<file path="src/rtl/fetch_pkg.sv">
// Shared constants and types for the nibble-CPU fetch sequencer.
package fetch_pkg;

    localparam int DEFAULT_INSTR_W     = 4;
    localparam int DEFAULT_OPRND_W     = 4;
    localparam int DEFAULT_STACK_DEPTH = 4;

    // Program counter reset value.
    localparam int PC_RESET = 0;

    // The PC spans an operand nibble plus a whole program byte.
    function automatic int calcPcW(input int instrW, input int oprndW);
        return oprndW + instrW + oprndW;
    endfunction

    typedef enum logic {
        PH_FETCH = 1'b0,
        PH_EXEC  = 1'b1
    } phase_e;

endpackage

</file>
<file path="src/rtl/ret_stack.sv">
// Hardware return-address LIFO for the fetch sequencer.
// The pointer counts stored entries (0 = empty). Entry storage is not reset.
module ret_stack
    import fetch_pkg::*;
#(
    parameter int PC_W        = calcPcW(DEFAULT_INSTR_W, DEFAULT_OPRND_W),
    parameter int STACK_DEPTH = DEFAULT_STACK_DEPTH
)(
    input  logic            clock,
    input  logic            reset,
    input  logic            push,
    input  logic            pop,
    input  logic [PC_W-1:0] pushData,
    output logic            full,
    output logic            empty,
    output logic [PC_W-1:0] top
);

    localparam int SP_W  = $clog2(STACK_DEPTH + 1);
    localparam int IDX_W = (STACK_DEPTH > 1) ? $clog2(STACK_DEPTH) : 1;

    logic [PC_W-1:0]  entries [STACK_DEPTH];
    logic [SP_W-1:0]  sp;
    logic [IDX_W-1:0] wrIdx;
    logic [IDX_W-1:0] rdIdx;

    // Status flags and entry addressing derived from the pointer.
    always_comb begin
        full  = (sp == SP_W'(STACK_DEPTH));
        empty = (sp == '0);
        wrIdx = IDX_W'(sp);
        rdIdx = IDX_W'(sp - SP_W'(1));
        top   = entries[rdIdx];
    end

    // Pointer moves up on an accepted push, down on an accepted pop; push wins.
    always_ff @(posedge clock or posedge reset) begin
        if (reset) begin
            sp <= '0;
        end else if (push && !full) begin
            sp <= sp + SP_W'(1);
        end else if (pop && !empty) begin
            sp <= sp - SP_W'(1);
        end
    end

    // Write the pushed return address into the next free slot.
    always_ff @(posedge clock) begin
        if (push && !full) begin
            entries[wrIdx] <= pushData;
        end
    end

endmodule

</file>
<file path="src/rtl/fetch_sequencer.sv">
// Program-control unit: PC, fetch/execute phase, instruction/operand latch.
// Optional return stack (call/ret/stack_err) enabled by FETCH_RET_STACK_EN;
// without it call acts as load_pc, ret only as inc_pc, stack_err is 0.
module fetch_sequencer
    import fetch_pkg::*;
#(
    parameter  int INSTR_W     = DEFAULT_INSTR_W,
    parameter  int OPRND_W     = DEFAULT_OPRND_W,
    parameter  int STACK_DEPTH = DEFAULT_STACK_DEPTH,
    localparam int BYTE_W      = INSTR_W + OPRND_W,
    localparam int PC_W        = calcPcW(INSTR_W, OPRND_W)
)(
    input  logic               clock,
    input  logic               reset,
    input  logic [BYTE_W-1:0]  program_byte,
    input  logic               hold,
    input  logic               inc_pc,
    input  logic               load_pc,
    input  logic               call,
    input  logic               ret,
    output logic [PC_W-1:0]    PC,
    output logic [PC_W-1:0]    target,
    output logic [INSTR_W-1:0] instr,
    output logic [OPRND_W-1:0] oprnd,
    output logic               phase,
    output logic               stack_err
);

    if (STACK_DEPTH < 1) begin : gBadDepth
        $error("fetch_sequencer: STACK_DEPTH must be at least 1");
    end

    phase_e          phaseState;
    phase_e          phaseNext;
    logic            execPhase;
    logic [PC_W-1:0] pcNext;
    logic [PC_W-1:0] pcPlusOne;

    assign phase = phaseState;

    // Jump target, sequential successor and phase decode.
    always_comb begin
        target    = {oprnd, program_byte};
        pcPlusOne = PC + PC_W'(1);
        execPhase = (phaseState == PH_EXEC);
    end

    // Phase register: fetch/execute alternate on every unstalled edge.
    always_ff @(posedge clock or posedge reset) begin
        if (reset) begin
            phaseState <= PH_FETCH;
        end else begin
            phaseState <= phaseNext;
        end
    end

    // Next phase: toggle unless stalled.
    always_comb begin
        phaseNext = phaseState;
        if (!hold) begin
            case (phaseState)
                PH_FETCH: phaseNext = PH_EXEC;
                PH_EXEC:  phaseNext = PH_FETCH;
                default:  phaseNext = PH_FETCH;
            endcase
        end
    end

    // PC register plus instruction/operand capture during fetch.
    always_ff @(posedge clock or posedge reset) begin
        if (reset) begin
            PC    <= PC_W'(PC_RESET);
            instr <= '0;
            oprnd <= '0;
        end else begin
            PC <= pcNext;
            if (!hold && (phaseState == PH_FETCH)) begin
                instr <= program_byte[BYTE_W-1:OPRND_W];
                oprnd <= program_byte[OPRND_W-1:0];
            end
        end
    end

`ifdef FETCH_RET_STACK_EN

    logic            stackPush;
    logic            stackPop;
    logic            stackFull;
    logic            stackEmpty;
    logic [PC_W-1:0] stackTop;
    logic            errSet;
    logic            errReg;

    // PC selection with stack control: load > call > ret > inc > hold.
    // Flow control is only honoured in execute; fetch sees inc_pc alone.
    always_comb begin
        pcNext    = PC;
        stackPush = 1'b0;
        stackPop  = 1'b0;
        errSet    = 1'b0;
        if (!hold) begin
            if (execPhase && load_pc) begin
                pcNext = target;
            end else if (execPhase && call) begin
                pcNext = target;
                if (stackFull) begin
                    errSet = 1'b1;
                end else begin
                    stackPush = 1'b1;
                end
            end else if (execPhase && ret) begin
                if (stackEmpty) begin
                    pcNext = pcPlusOne;
                    errSet = 1'b1;
                end else begin
                    pcNext   = stackTop;
                    stackPop = 1'b1;
                end
            end else if (inc_pc) begin
                pcNext = pcPlusOne;
            end
        end
    end

    ret_stack #(
        .PC_W        (PC_W),
        .STACK_DEPTH (STACK_DEPTH)
    ) uRetStack (
        .clock    (clock),
        .reset    (reset),
        .push     (stackPush),
        .pop      (stackPop),
        .pushData (pcPlusOne),
        .full     (stackFull),
        .empty    (stackEmpty),
        .top      (stackTop)
    );

    // Sticky stack error: set on overflow or underflow, cleared only by reset.
    always_ff @(posedge clock or posedge reset) begin
        if (reset) begin
            errReg <= 1'b0;
        end else if (errSet) begin
            errReg <= 1'b1;
        end
    end

    assign stack_err = errReg;

`else

    // PC selection without a stack: call aliases load_pc, ret only rides on inc_pc.
    always_comb begin
        pcNext = PC;
        if (!hold) begin
            if (execPhase && (load_pc || call)) begin
                pcNext = target;
            end else if (inc_pc || (execPhase && ret && inc_pc)) begin
                pcNext = pcPlusOne;
            end
        end
    end

    assign stack_err = 1'b0;

`endif

endmodule

</file>
<file path="config.mk">
export PLATFORM = ihp-sg13g2
export DESIGN_NAME = fetch_sequencer
export DESIGN_NICKNAME = d
export VERILOG_FILES = /design/src/rtl/fetch_pkg.sv /design/src/rtl/ret_stack.sv /design/src/rtl/fetch_sequencer.sv
export SDC_FILE = /design/constraint.sdc
export NUM_CORES = 1
export LEC_CHECK = 0
export ABC_CLOCK_PERIOD_IN_PS = 1450
export BUFFER_PORTS_ARGS = -buffer_cell sg13g2_buf_2
export CORE_MARGIN = 20
export CORE_UTILIZATION = 50
export CTS_CLUSTER_SIZE = 8
export DETAILED_ROUTE_END_ITERATION = 6
export PLACE_DENSITY = 0.85
export REMOVE_ABC_BUFFERS = 1
export SLEW_MARGIN = 5
export SYNTH_ARGS = -nofsm -noshare
export SYNTH_HDL_FRONTEND = slang
export SYNTH_SLANG_ARGS = --single-unit
</file>
<file path="constraint.sdc">
create_clock -name clock -period 1.45 [get_ports clock]
set_input_delay 0.435 -clock clock [delete_from_list [all_inputs] [get_ports clock]]
set_output_delay 0.435 -clock clock [all_outputs]
set_load 0.05 [all_outputs]
</file>
# Word level (Yosys, flattened, before mapping)
# Cells that the tools add are included.
# W data, S select, Z words.
# word_totals
regBits,21
inputBits,15
out_inout_bits,34
# op_classes
addsub,1
n_mux,3
n_bitwise,2
reduce_logical,9
# ops
operator,n
$mux W12,2
$add A12 B1 Y12 const B,1
$logic_and A1 B1 Y1,4
$logic_or A1 B1 Y1,2
$not A1 Y1,2
$pmux W1 S2,1
$reduce_and A2 Y1,1
$reduce_bool A2 Y1,1
$logic_not A1 Y1,1

# Logic depth before layout (Yosys ltp)
# Gate-level depths: netlist (run 1).
# depth
ltp_word,5
depth_mapped,6
mapped_depth_nobuf,4

# Least setup slack after synthesis (run 1)
# No wires, ideal clock.
# synth_timing
path_type,input to register
start,input port load_pc
end,register PC[3]
setup_ps,129
arrival_ps,984
t_required_ps,1321
slack_ps,337
stages,6
n_path_buf,2
path_cell_list,o21ai_1 -> buf_2 -> a21oi_2 -> buf_8 -> o21ai_1 -> a22oi_1
# synth_between
elab_chain_cells,4
elab_cells_between_ends,5
# synth_lines
element,line_no,rtl
from (decl),fetch_sequencer.sv:18,"input logic load_pc,"
$logic_or A1 B1 Y1 *,fetch_sequencer.sv:156,if (execPhase && (load_pc || call)) begin
$logic_and A1 B1 Y1 *,fetch_sequencer.sv:156,
$reduce_bool A2 Y1 (no source line),n/a,
$reduce_and A2 Y1 (no source line),n/a,
to (signal assigned),fetch_sequencer.sv:72,PC <= PC_W'(PC_RESET);
to (signal assigned),fetch_sequencer.sv:76,PC <= pcNext;
to (decl),fetch_sequencer.sv:21,"output logic [PC_W-1:0] PC,"
# Every way passes the cells marked *; elsewhere a longest branch is shown, timed or not.
# A chain may end at the register's enable or synchronous reset.

# Final worst setup path (run 1)
# layout_timing
start,input port load_pc
end,register PC[0]
# Same word-level chain as after synthesis.

==> run summary, run 1 <==
FLOORPLANNING
-------------------------------------------------------------------------------------------
Well-tap cell count                                                                       0
Effective utilization at floorplan                                                    54.3%
Die extent in y                                                                      105 um
Core Area                                                                        3950 sq um
Floorplan row count                                                                      16
Top-level I/O count                                                                      49
Area of the die                                                                 11100 sq um
Die span in x                                                                        105 um

STA
-------------------------------------------------------------------------------------------
Time the final worst path needs with I/O delays and setup                           1260 ps
Slew Limit Headroom                                                                   89.1%
Unrepaired setup endpoints after global routing                                          no
Number of slew-limit violations in the final report                                       0
Max-fanout violation count                                                                0
Hold Vio Cnt, Final                                                                       0
Layout Skew                                                                         10.5 ps
Slew at the pin with the worst max-slew slack                                        275 ps
Worst slack on hold paths                                                            304 ps
Final critical-path share of the clock period                                         86.7%
Maximum operating frequency                                                         795 MHz
Number of endpoints failing setup at the final stage                                      0
Total Negative Setup Slacks                                                            0 ps

GRT
-------------------------------------------------------------------------------------------
Vias in the first global route                                                         1106
Largest net degree at the start of global routing                                         9
Total Routing Usage GR                                                                6.13%
Wire length of the first global-routing pass                                        7250 um
Antenna violations before repair                                                          0
Sum of overflow across all layers after global routing                                    0

SYNTHESIS
-------------------------------------------------------------------------------------------
Number of standard cells after synthesis                                                134
Total of warnings raised by yosys                                                         1
Post-synthesis cell type with the largest combined area                        sg13g2_dfrbpq_1
Post-synthesis register bit count                                                        21
Dominant register cell in the synthesized netlist                              sg13g2_dfrbpq_1
Biggest area contributors in the synthesized netlist                           sg13g2_dfrbpq_1, sg13g2_o21ai_1, sg13g2_mux2_1, sg13g2_buf_1, sg13g2_a22oi_1
Syn Area/Cell                                                                    16.0 sq um
Sequential share of the synthesized area                                              48.0%
Count of unique library cells instantiated by Yosys                                      30
Post-synth top area share                                                             48.0%
Area of the mapped netlist                                                       2140 sq um

PWR
-------------------------------------------------------------------------------------------
Net switching power figure                                                          1.26 mW
Share of total power in combinational logic                                           47.9%
Leak                                                                                 103 nW
Sequential group share of total power                                                 45.1%
Peak supply drop                                                                    8.06 mV
Cell internal power dissipation                                                     1.66 mW
Clock network fraction of design power                                                 7.0%
Pwr Density                                                                    1140 nW/um^2
Net switching share of the total power                                                43.1%

SETUP PATH
-------------------------------------------------------------------------------------------
Startpoint type of the worst setup path                                          input port
Crit Reg-Reg Endpoint                                                                PC[10]
Crit Path Max Fanout                                                                      8
Required time of the critical path                                                  1540 ps
Category of the worst setup path capture point                                         flop
Largest stage delay on the critical path                                             210 ps
CP Class                                                                       input port to flop
Largest delay contributor family on the critical path                          buffers and inverters
Register-to-register setup slack                                                     280 ps
Worst path cell trace                                                          buf_2 > o21ai_1 > buf_1 > buf_1 > buf_1 > nor2_1 > o21ai_1 > o21ai_1
Termination of the worst setup path                                                   PC[0]
Critical path launch point                                                          load_pc
Number of cells traversed by the worst register-to-register path                          6
Critical Path Stages                                                                      8
Critical Path Slowest Stage Cell                                               sg13g2_o21ai_1
CP arrival                                                                          1350 ps
Critical register-to-register path startpoint                                         phase
Worst path buffer plus inverter count                                                     4

CTS
-------------------------------------------------------------------------------------------
Clock tree from TritonCTS                                                             built
Hold buffer count at CTS                                                                  0
Num CTS Buffers                                                                           5
Register clock-pin slew on the reported worst setup and hold paths                    70 ps
Clock latency on the worst-skew pair                                                 200 ps
Number of levels in the clock H-tree                                                      2
Clock Tree Root                                                                sg13g2_buf_2
Post-CTS setup buffers                                                                    0
CTS-repair resized insts                                                                  0
Maximum buffer depth of the clock tree                                                    2
Sinks on the clock net                                                                   21

DETAILED ROUTING
-------------------------------------------------------------------------------------------
Count of antenna-violating nets left after detailed routing                               0
WL per Instance                                                                     25.3 um
Via count normalized by instance count                                                 6.02
Iteration count of the initial detailed-routing pass                                      4
Number of design-rule violations left by the first detailed-router iteration            104
Final wirelength                                                                    4640 um
Total DRC errors in the routed layout                                                     0
Via count of the routed design                                                         1102

HOLD PATH
-------------------------------------------------------------------------------------------
Class of the worst hold path                                                   flop to flop

PLACED DESIGN
-------------------------------------------------------------------------------------------
Post-DP HPWL                                                                        3770 um
Number of port buffers                                                                   46
Placed Area                                                                      2500 sq um
GPL Wtd Cong                                                                          0.511

CELLS AND AREA
-------------------------------------------------------------------------------------------
Antenna diode count                                                                       0
Synth-to-Final Area Change                                                            19.6%
Area of all placed cells without fillers                                         2560 sq um
Share of layout cells above drive strength 1                                          29.5%
Nets@finish                                                                             197

STATUS
-------------------------------------------------------------------------------------------
Status                                                                            completed

RUN
-------------------------------------------------------------------------------------------
Maximum capacitance violations                                                            0

## cell usage in the layout, fill, tap and decap left out, drive strengths merged, types with 3 or more instances in the layout
master / count
nor2: 5
a21oi: 4
dfrbpq: 21
nand2: 3
mux2: 8
nor4: 3
a21o: 3
nand3: 8
nor3: 3
or2: 4
a22oi: 8
o21ai: 19
inv: 15
buf: 64
## worst reg2reg max path, stage by stage (launching register included)
cell             delay (ps)
sg13g2_dfrbpq_1         250
sg13g2_o21ai_1          160
sg13g2_buf_1            130
sg13g2_a21oi_2          100
sg13g2_buf_1            190
sg13g2_nor2_1            60
sg13g2_nor4_1           150
## power by group through the flow
stage / Clock [mW] / Combinational [mW] / Sequential [mW]
4_1_cts: 0.208 / 1.41 / 1.32
5_1_grt: 0.234 / 1.50 / 1.34
2_1_floorplan: 0 / 0.413 / 1.85
6_report: 0.204 / 1.40 / 1.32
3_5_place_dp: 0 / 1.41 / 1.33
3_3_place_gp: 0 / 1.38 / 1.32
## registers in the layout, summed over array words and instances, names as in the netlist
signal	flops
PC	12
instr	4
oprnd	4
phase	1
## synthesized netlist by cell type, drive strengths merged, types with 2 or more instances
cell type / n
a21o: 3
a21oi: 4
a22oi: 8
and2: 2
and3: 2
and4: 2
buf: 18
dfrbpq: 21
inv: 12
mux2: 8
nand2: 3
nand3: 8
nor2: 5
nor2b: 2
nor3: 3
nor4: 3
o21ai: 19
or2: 4
## how the worst min path moves through the flow
stage               cells past startpoint  startpoint     end  slack (ps)
floorplan                               2       PC[8]   PC[8]         420
global placement                        2      PC[11]  PC[11]         290
detailed placement                      2      PC[11]  PC[11]         290
CTS                                     2      PC[11]  PC[11]         310
global route                            2      PC[11]  PC[11]         330
finish                                  2      PC[11]  PC[11]         300
## routing by layer
layer	global-route usage [%]	wire, um
Metal2	16.8	2560
Metal3	8.80	1940
Metal4	0	137
Metal5	0	0
## cells by family (layout without fill, tap and decap cells)
logic type / Yosys count / in the layout / synth area share [%]
AO/OA/AOI/OAI: 35 / 35 / 16.5
XOR/XNOR: 1 / 1 / 0.677
buffers and inverters: 30 / 79 / 10.2
flip-flops: 21 / 21 / 48.0
multiplexers: 8 / 8 / 6.77
other: 1 / 1 / 0.339
AND/OR/NAND/NOR: 38 / 38 / 17.5
## through the flow
stage / power (mW) / util [%] / std cells / setup WS (ps)
finish: 2.92 / 64.9 / 183 / 192
global route: 3.07 / 64.9 / 183 / 97.5
CTS: 2.94 / 64.9 / 183 / 207
detailed placement: 2.74 / 63.4 / 175 / -18.0
global placement: 2.70 / 63.4 / 175 / 38.6
floorplan: 2.26 / - / 116 / -235
## cell type report
class                      instances  area [sq um]
inverter                          12          65.3
tie                                1          7.26
fill                             186          1380
sequential                        21          1030
timing repair buffer              59           512
clock buffer                       5          45.4
clock inverter                     3          16.3
multi-input combinational         82           889
Power figures use the tool's default switching activity.
==> run 2, diff against run 1 <==
--- a/config.mk
+++ b/config.mk
@@ -12,7 +12,6 @@
 export CTS_CLUSTER_SIZE = 8
 export DETAILED_ROUTE_END_ITERATION = 6
 export PLACE_DENSITY = 0.85
-export REMOVE_ABC_BUFFERS = 1
 export SLEW_MARGIN = 5
 export SYNTH_ARGS = -nofsm -noshare
 export SYNTH_HDL_FRONTEND = slang
==> run 2 against run 1 <==
- critical endpoint is now PC[10]
- combinational power is essentially flat
- flip-flop and latch count unchanged
- via count is 2.3% higher
- utilization shrank 0.092 points
- highest routed layer unchanged
- clock skew up 4.1 ps
- first-iteration DRC count increased by 9.6%
- global-route usage rose by 0.38 points
- register-to-register slack is essentially flat
- cell area decreased by 0.14%
- count of clock-buffer cells in the layout unchanged
- sequential share of layout area rose by 0.057 points
- non-clock buffer count fell by 1
==> run summary, run 2 (synthesis gave the netlist of run 1 again) <==
FLOORPLANNING
-------------------------------------------------------------------------------------------
Core Area                                                                        3950 sq um
Well-tap cell count                                                                       0
Top-level I/O count                                                                      49
Area of the die                                                                 11100 sq um
Die extent in y                                                                      105 um
Effective utilization at floorplan                                                    54.3%
Floorplan row count                                                                      16
Die span in x                                                                        105 um

GRT
-------------------------------------------------------------------------------------------
Total Routing Usage GR                                                                6.51%
Antenna violations before repair                                                          0
Vias in the first global route                                                         1112
Sum of overflow across all layers after global routing                                    0
Largest net degree at the start of global routing                                         9
Wire length of the first global-routing pass                                        7670 um

STA
-------------------------------------------------------------------------------------------
Worst slack on hold paths                                                            326 ps
Maximum operating frequency                                                         769 MHz
Final critical-path share of the clock period                                         89.7%
Max-fanout violation count                                                                0
Number of slew-limit violations in the final report                                       0
Slew at the pin with the worst max-slew slack                                        305 ps
Hold Vio Cnt, Final                                                                       0
Layout Skew                                                                         14.6 ps
Number of endpoints failing setup at the final stage                                      0
Unrepaired setup endpoints after global routing                                          no
Slew Limit Headroom                                                                   87.9%
Time the final worst path needs with I/O delays and setup                           1300 ps

SETUP PATH
-------------------------------------------------------------------------------------------
Category of the worst setup path capture point                                         flop
CP arrival                                                                          1380 ps
Critical Path Slowest Stage Cell                                               sg13g2_nand3_1
Largest delay contributor family on the critical path                          simple AND/OR/NAND/NOR gates
Register-to-register setup slack                                                     280 ps
Largest stage delay on the critical path                                             350 ps
Crit-path most repeated cell                                                   sg13g2_nor4_1
Worst path cell trace                                                          buf_2 > o21ai_1 > nand3_1 > nor4_1 > nor4_1
Startpoint type of the worst setup path                                          input port
Crit Path Max Fanout                                                                      6
Required time of the critical path                                                  1530 ps
Worst path buffer plus inverter count                                                     1
CP Class                                                                       input port to flop

PWR
-------------------------------------------------------------------------------------------
Net switching share of the total power                                                43.6%
Leak                                                                                98.7 nW
Peak supply drop                                                                    13.4 mV
Pwr Density                                                                    1150 nW/um^2
Share of total power in combinational logic                                           48.2%
Cell internal power dissipation                                                     1.66 mW
Net switching power figure                                                          1.29 mW
Sequential group share of total power                                                 44.9%
Clock network fraction of design power                                                 6.9%

CELLS AND AREA
-------------------------------------------------------------------------------------------
Area of all placed cells without fillers                                         2560 sq um
Antenna diode count                                                                       0
Share of layout cells above drive strength 1                                          30.8%
Nets@finish                                                                             196
Largest registers                                                              PC: 12 flops, instr: 4 flops, oprnd: 4 flops
Fill count                                                                              213
Synth-to-Final Area Change                                                            19.5%
Flip-flop count of the largest register, all copies and words added                      12
Most common library cell in the layout ignoring fill and taps                  sg13g2_buf_2
End-of-flow core utilization                                                          64.8%
Largest reg by FF count                                                                  PC
Most frequent cells in the layout                                              sg13g2_buf_2, sg13g2_dfrbpq_1, sg13g2_o21ai_1

DETAILED ROUTING
-------------------------------------------------------------------------------------------
Final wirelength                                                                    5060 um
WL per Instance                                                                     27.8 um
Via count normalized by instance count                                                 6.19
Iteration count of the initial detailed-routing pass                                      4
Number of design-rule violations left by the first detailed-router iteration            114
Via count of the routed design                                                         1127
Total DRC errors in the routed layout                                                     0
Count of antenna-violating nets left after detailed routing                               0

PLACED DESIGN
-------------------------------------------------------------------------------------------
GPL Wtd Cong                                                                          0.542
Number of port buffers                                                                   46
Post-DP HPWL                                                                        4110 um
Placed Area                                                                      2500 sq um

CTS
-------------------------------------------------------------------------------------------
Clock latency on the worst-skew pair                                                 210 ps
Number of levels in the clock H-tree                                                      2
Register clock-pin slew on the reported worst setup and hold paths                    60 ps
Clock Tree Root                                                                sg13g2_buf_2
Hold buffer count at CTS                                                                  0
Maximum buffer depth of the clock tree                                                    2
Sinks on the clock net                                                                   21
Post-CTS setup buffers                                                                    0
CTS-repair resized insts                                                                  0
Num CTS Buffers                                                                           5
Clock tree from TritonCTS                                                             built

STATUS
-------------------------------------------------------------------------------------------
Status                                                                            completed

SYNTHESIS
-------------------------------------------------------------------------------------------
Synth Net Count                                                                         149

HOLD PATH
-------------------------------------------------------------------------------------------
Class of the worst hold path                                                   flop to flop

RUN
-------------------------------------------------------------------------------------------
Maximum capacitance violations                                                            0

==> run 2: cell count changes in the layout (fill, tap and decap cells not counted) <==
cell          change
sg13g2_buf_2      +2
sg13g2_buf_1      -3
==> run 2: power groups by stage <==
stage	registers [mW]	logic (mW)	clock network [mW]
floorplan	1.76	0.579	0
global placement	1.32	1.38	0
detailed placement	1.34	1.43	0
CTS	1.33	1.43	0.208
global route	1.35	1.50	0.227
finish	1.32	1.42	0.205
==> run 2: worst paths after layout <==
path                       depth (start not counted)  endpoint  startpoint
max                                                5    PC[10]     load_pc
min                                                1  instr[1]    instr[1]
max reg2reg                                        4    PC[10]       phase
min reg2reg                                        1  instr[1]    instr[1]
max in group asynchronous                          3     PC[3]       reset
min in group asynchronous                          2  oprnd[2]       reset
==> run 2: metal layers <==
layer / track usage [%] / wire length, um / vias up
Metal1: - / - / 568
Metal2: 18.1 / 2810 / 515
Metal3: 9.16 / 2080 / 44
Metal4: 0 / 169 / 0
Metal5: 0 / 0 / -
==> run 2: cell type report <==
| type | count | area (sq um) | area share (%) |
|---|---|---|---|
| clock buffers | 5 | 45.4 | 1.77 |
| clock inverters | 3 | 16.3 | 0.638 |
| inverters | 12 | 65.3 | 2.55 |
| multi-input cells | 82 | 889 | 34.7 |
| flip-flops and latches | 21 | 1030 | 40.2 |
| tie cells | 1 | 7.26 | 0.283 |
| repair buffers | 58 | 508 | 19.8 |
==> run 2: stage by stage <==
| step | std cells | power, mW | worst slack, ps | setup TNS [ps] |
|---|---|---|---|---|
| floorplan | 134 | 2.33 | 337 | 0 |
| global placement | 174 | 2.70 | 16.0 | 0 |
| detailed placement | 174 | 2.76 | -43.3 | -132 |
| CTS | 182 | 2.96 | 184 | 0 |
| global route | 182 | 3.08 | 84.2 | 0 |
| finish | 182 | 2.95 | 150 | 0 |
==> run 2: worst reg2reg max path: stages (launching register included) <==
cell	delay [ps]
sg13g2_dfrbpq_1	250
sg13g2_o21ai_1	160
sg13g2_nand3_1	350
sg13g2_nor4_1	210
sg13g2_nor4_1	80
==> run 3, diff against run 2 <==
--- a/config.mk
+++ b/config.mk
@@ -12,6 +12,7 @@
 export CTS_CLUSTER_SIZE = 8
 export DETAILED_ROUTE_END_ITERATION = 6
 export PLACE_DENSITY = 0.85
+export RECOVER_POWER = 25
 export SLEW_MARGIN = 5
 export SYNTH_ARGS = -nofsm -noshare
 export SYNTH_HDL_FRONTEND = slang
==> run 3 against run 2 <==
- routed wire length hardly changed
- critical path type unchanged
- critical endpoint is now PC[8]
- power hardly changed
- final cell count stayed put
==> run summary, run 3 (synthesis gave the netlist of run 1 again) <==
PWR
-------------------------------------------------------------------------------------------
Leak                                                                                98.6 nW
Peak supply drop                                                                    13.4 mV
Pwr Density                                                                    1150 nW/um^2

DETAILED ROUTING
-------------------------------------------------------------------------------------------
Wire length on Metal4                                                                151 um
Final wirelength                                                                    5050 um
Total DRC errors in the routed layout                                                     0
Count of antenna-violating nets left after detailed routing                               0
Via count of the routed design                                                         1126
Iteration count of the initial detailed-routing pass                                      4
WL per Instance                                                                     27.8 um
Routed Metal3 length                                                                2090 um
Number of design-rule violations left by the first detailed-router iteration            134
Via count normalized by instance count                                                 6.19
Metal2 wire length                                                                  2810 um

CELLS AND AREA
-------------------------------------------------------------------------------------------
Largest reg by FF count                                                                  PC
Largest registers                                                              PC: 12 flops, instr: 4 flops, oprnd: 4 flops
Fill count                                                                              215
Flip-flop count of the largest register, all copies and words added                      12
Most frequent cells in the layout                                              sg13g2_buf_2, sg13g2_dfrbpq_1, sg13g2_o21ai_1
Most common library cell in the layout ignoring fill and taps                  sg13g2_buf_2
Antenna diode count                                                                       0
Area of all placed cells without fillers                                         2560 sq um
Nets@finish                                                                             196
End-of-flow core utilization                                                          64.8%
Share of layout cells above drive strength 1                                          29.7%
Synth-to-Final Area Change                                                            19.3%

CTS
-------------------------------------------------------------------------------------------
CTS-repair resized insts                                                                  0
Clock Tree Root                                                                sg13g2_buf_2
Clock tree from TritonCTS                                                             built
Number of levels in the clock H-tree                                                      2
Post-CTS setup buffers                                                                    0
Clock latency on the worst-skew pair                                                 210 ps
Hold buffer count at CTS                                                                  0
Maximum buffer depth of the clock tree                                                    2
Register clock-pin slew on the reported worst setup and hold paths                    60 ps
Sinks on the clock net                                                                   21
Num CTS Buffers                                                                           5

SETUP PATH
-------------------------------------------------------------------------------------------
Critical Path Stages                                                                      5
Largest delay contributor family on the critical path                          compound AO/OA/AOI/OAI gates
CP Class                                                                       input port to flop
Worst path buffer plus inverter count                                                     1
Category of the worst setup path capture point                                         flop
Crit-path most repeated cell                                                   sg13g2_o21ai_1
Crit Path Max Fanout                                                                      6
Startpoint type of the worst setup path                                          input port
Critical Path Slowest Stage Cell                                               sg13g2_nand3_1
Number of cells traversed by the worst register-to-register path                          4
Largest stage delay on the critical path                                             350 ps
Required time of the critical path                                                  1520 ps
CP arrival                                                                          1380 ps
Worst path cell trace                                                          buf_2 > o21ai_1 > nand3_1 > o21ai_1 > a22oi_1

PLACED DESIGN
-------------------------------------------------------------------------------------------
Post-DP HPWL                                                                        4110 um
Placed Area                                                                      2500 sq um
Number of port buffers                                                                   46
GPL Wtd Cong                                                                          0.542

STA
-------------------------------------------------------------------------------------------
Worst slack on hold paths                                                            326 ps
Slew at the pin with the worst max-slew slack                                        303 ps
Hold Vio Cnt, Final                                                                       0
Max-fanout violation count                                                                0
Number of endpoints failing setup at the final stage                                      0
Maximum operating frequency                                                         766 MHz
Time the final worst path needs with I/O delays and setup                           1310 ps
Unrepaired setup endpoints after global routing                                          no
Layout Skew                                                                         14.3 ps
Final critical-path share of the clock period                                         90.1%
Slew Limit Headroom                                                                   87.9%
Number of slew-limit violations in the final report                                       0

FLOORPLANNING
-------------------------------------------------------------------------------------------
Floorplan row count                                                                      16
Die span in x                                                                        105 um
Die extent in y                                                                      105 um
Well-tap cell count                                                                       0
Area of the die                                                                 11100 sq um
Top-level I/O count                                                                      49
Core Area                                                                        3950 sq um
Effective utilization at floorplan                                                    54.3%

GRT
-------------------------------------------------------------------------------------------
Sum of overflow across all layers after global routing                                    0
Wire length of the first global-routing pass                                        7670 um
Vias in the first global route                                                         1112
Total Routing Usage GR                                                                6.51%
Largest net degree at the start of global routing                                         9
Antenna violations before repair                                                          0

SYNTHESIS
-------------------------------------------------------------------------------------------
Synth Net Count                                                                         149

STATUS
-------------------------------------------------------------------------------------------
Status                                                                            completed

HOLD PATH
-------------------------------------------------------------------------------------------
Hold depth                                                                                1
Class of the worst hold path                                                   flop to flop

RUN
-------------------------------------------------------------------------------------------
Maximum capacitance violations                                                            0

==> run 3: cell types whose count changed in the layout (fill, tap and decap cells not counted) <==
cell          delta
sg13g2_buf_2     -2
sg13g2_buf_1     +2
==> run 3: worst reg2reg max path, delay by kind of cell (launching register included) <==
family | cells | stage delay, ps
AOI/OAI and AO/OA | 3 | 440
DFF | 1 | 250
and+or+nand+nor | 1 | 350
==> run 3: layer usage <==
metal	part of all wire [%]	GRT usage [%]
Metal2	56	18.1
Metal3	41	9.16
Metal5	0	0
Metal4	3.0	0
==> run 3: final timing paths <==
path,slack [ps],startpoint,end
min,330,instr[1],instr[1]
max reg2reg,280,phase,PC[8]
min in group asynchronous,580,reset,oprnd[2]
max in group asynchronous,550,reset,instr[0]
max,140,load_pc,PC[8]
min reg2reg,330,instr[1],instr[1]
==> run 3: final cells by class <==
cell class / count / area (sq um) / area share [%]
tie: 1 / 7.26 / 0.284
timing repair buffer: 58 / 504 / 19.7
sequential: 21 / 1030 / 40.2
inverter: 12 / 65.3 / 2.56
multi-input combinational: 82 / 889 / 34.8
clock buffer: 5 / 45.4 / 1.77
clock inverter: 3 / 16.3 / 0.639
==> run 3: per-stage QoR <==
step	setup WS, ps	power (mW)	instances	TNS, ps
after floorplan	337	2.33	134	0
after global placement	16.0	2.70	174	0
after detailed placement	-43.3	2.76	174	-132
after CTS	184	2.96	182	0
after global routing	84.2	3.08	182	0
final	144	2.95	182	0
==> run 3: power breakdown <==
group | internal (mW) | switching [mW]
clock | 0.0752 | 0.129
combinational | 0.437 | 0.985
sequential | 1.15 | 0.175
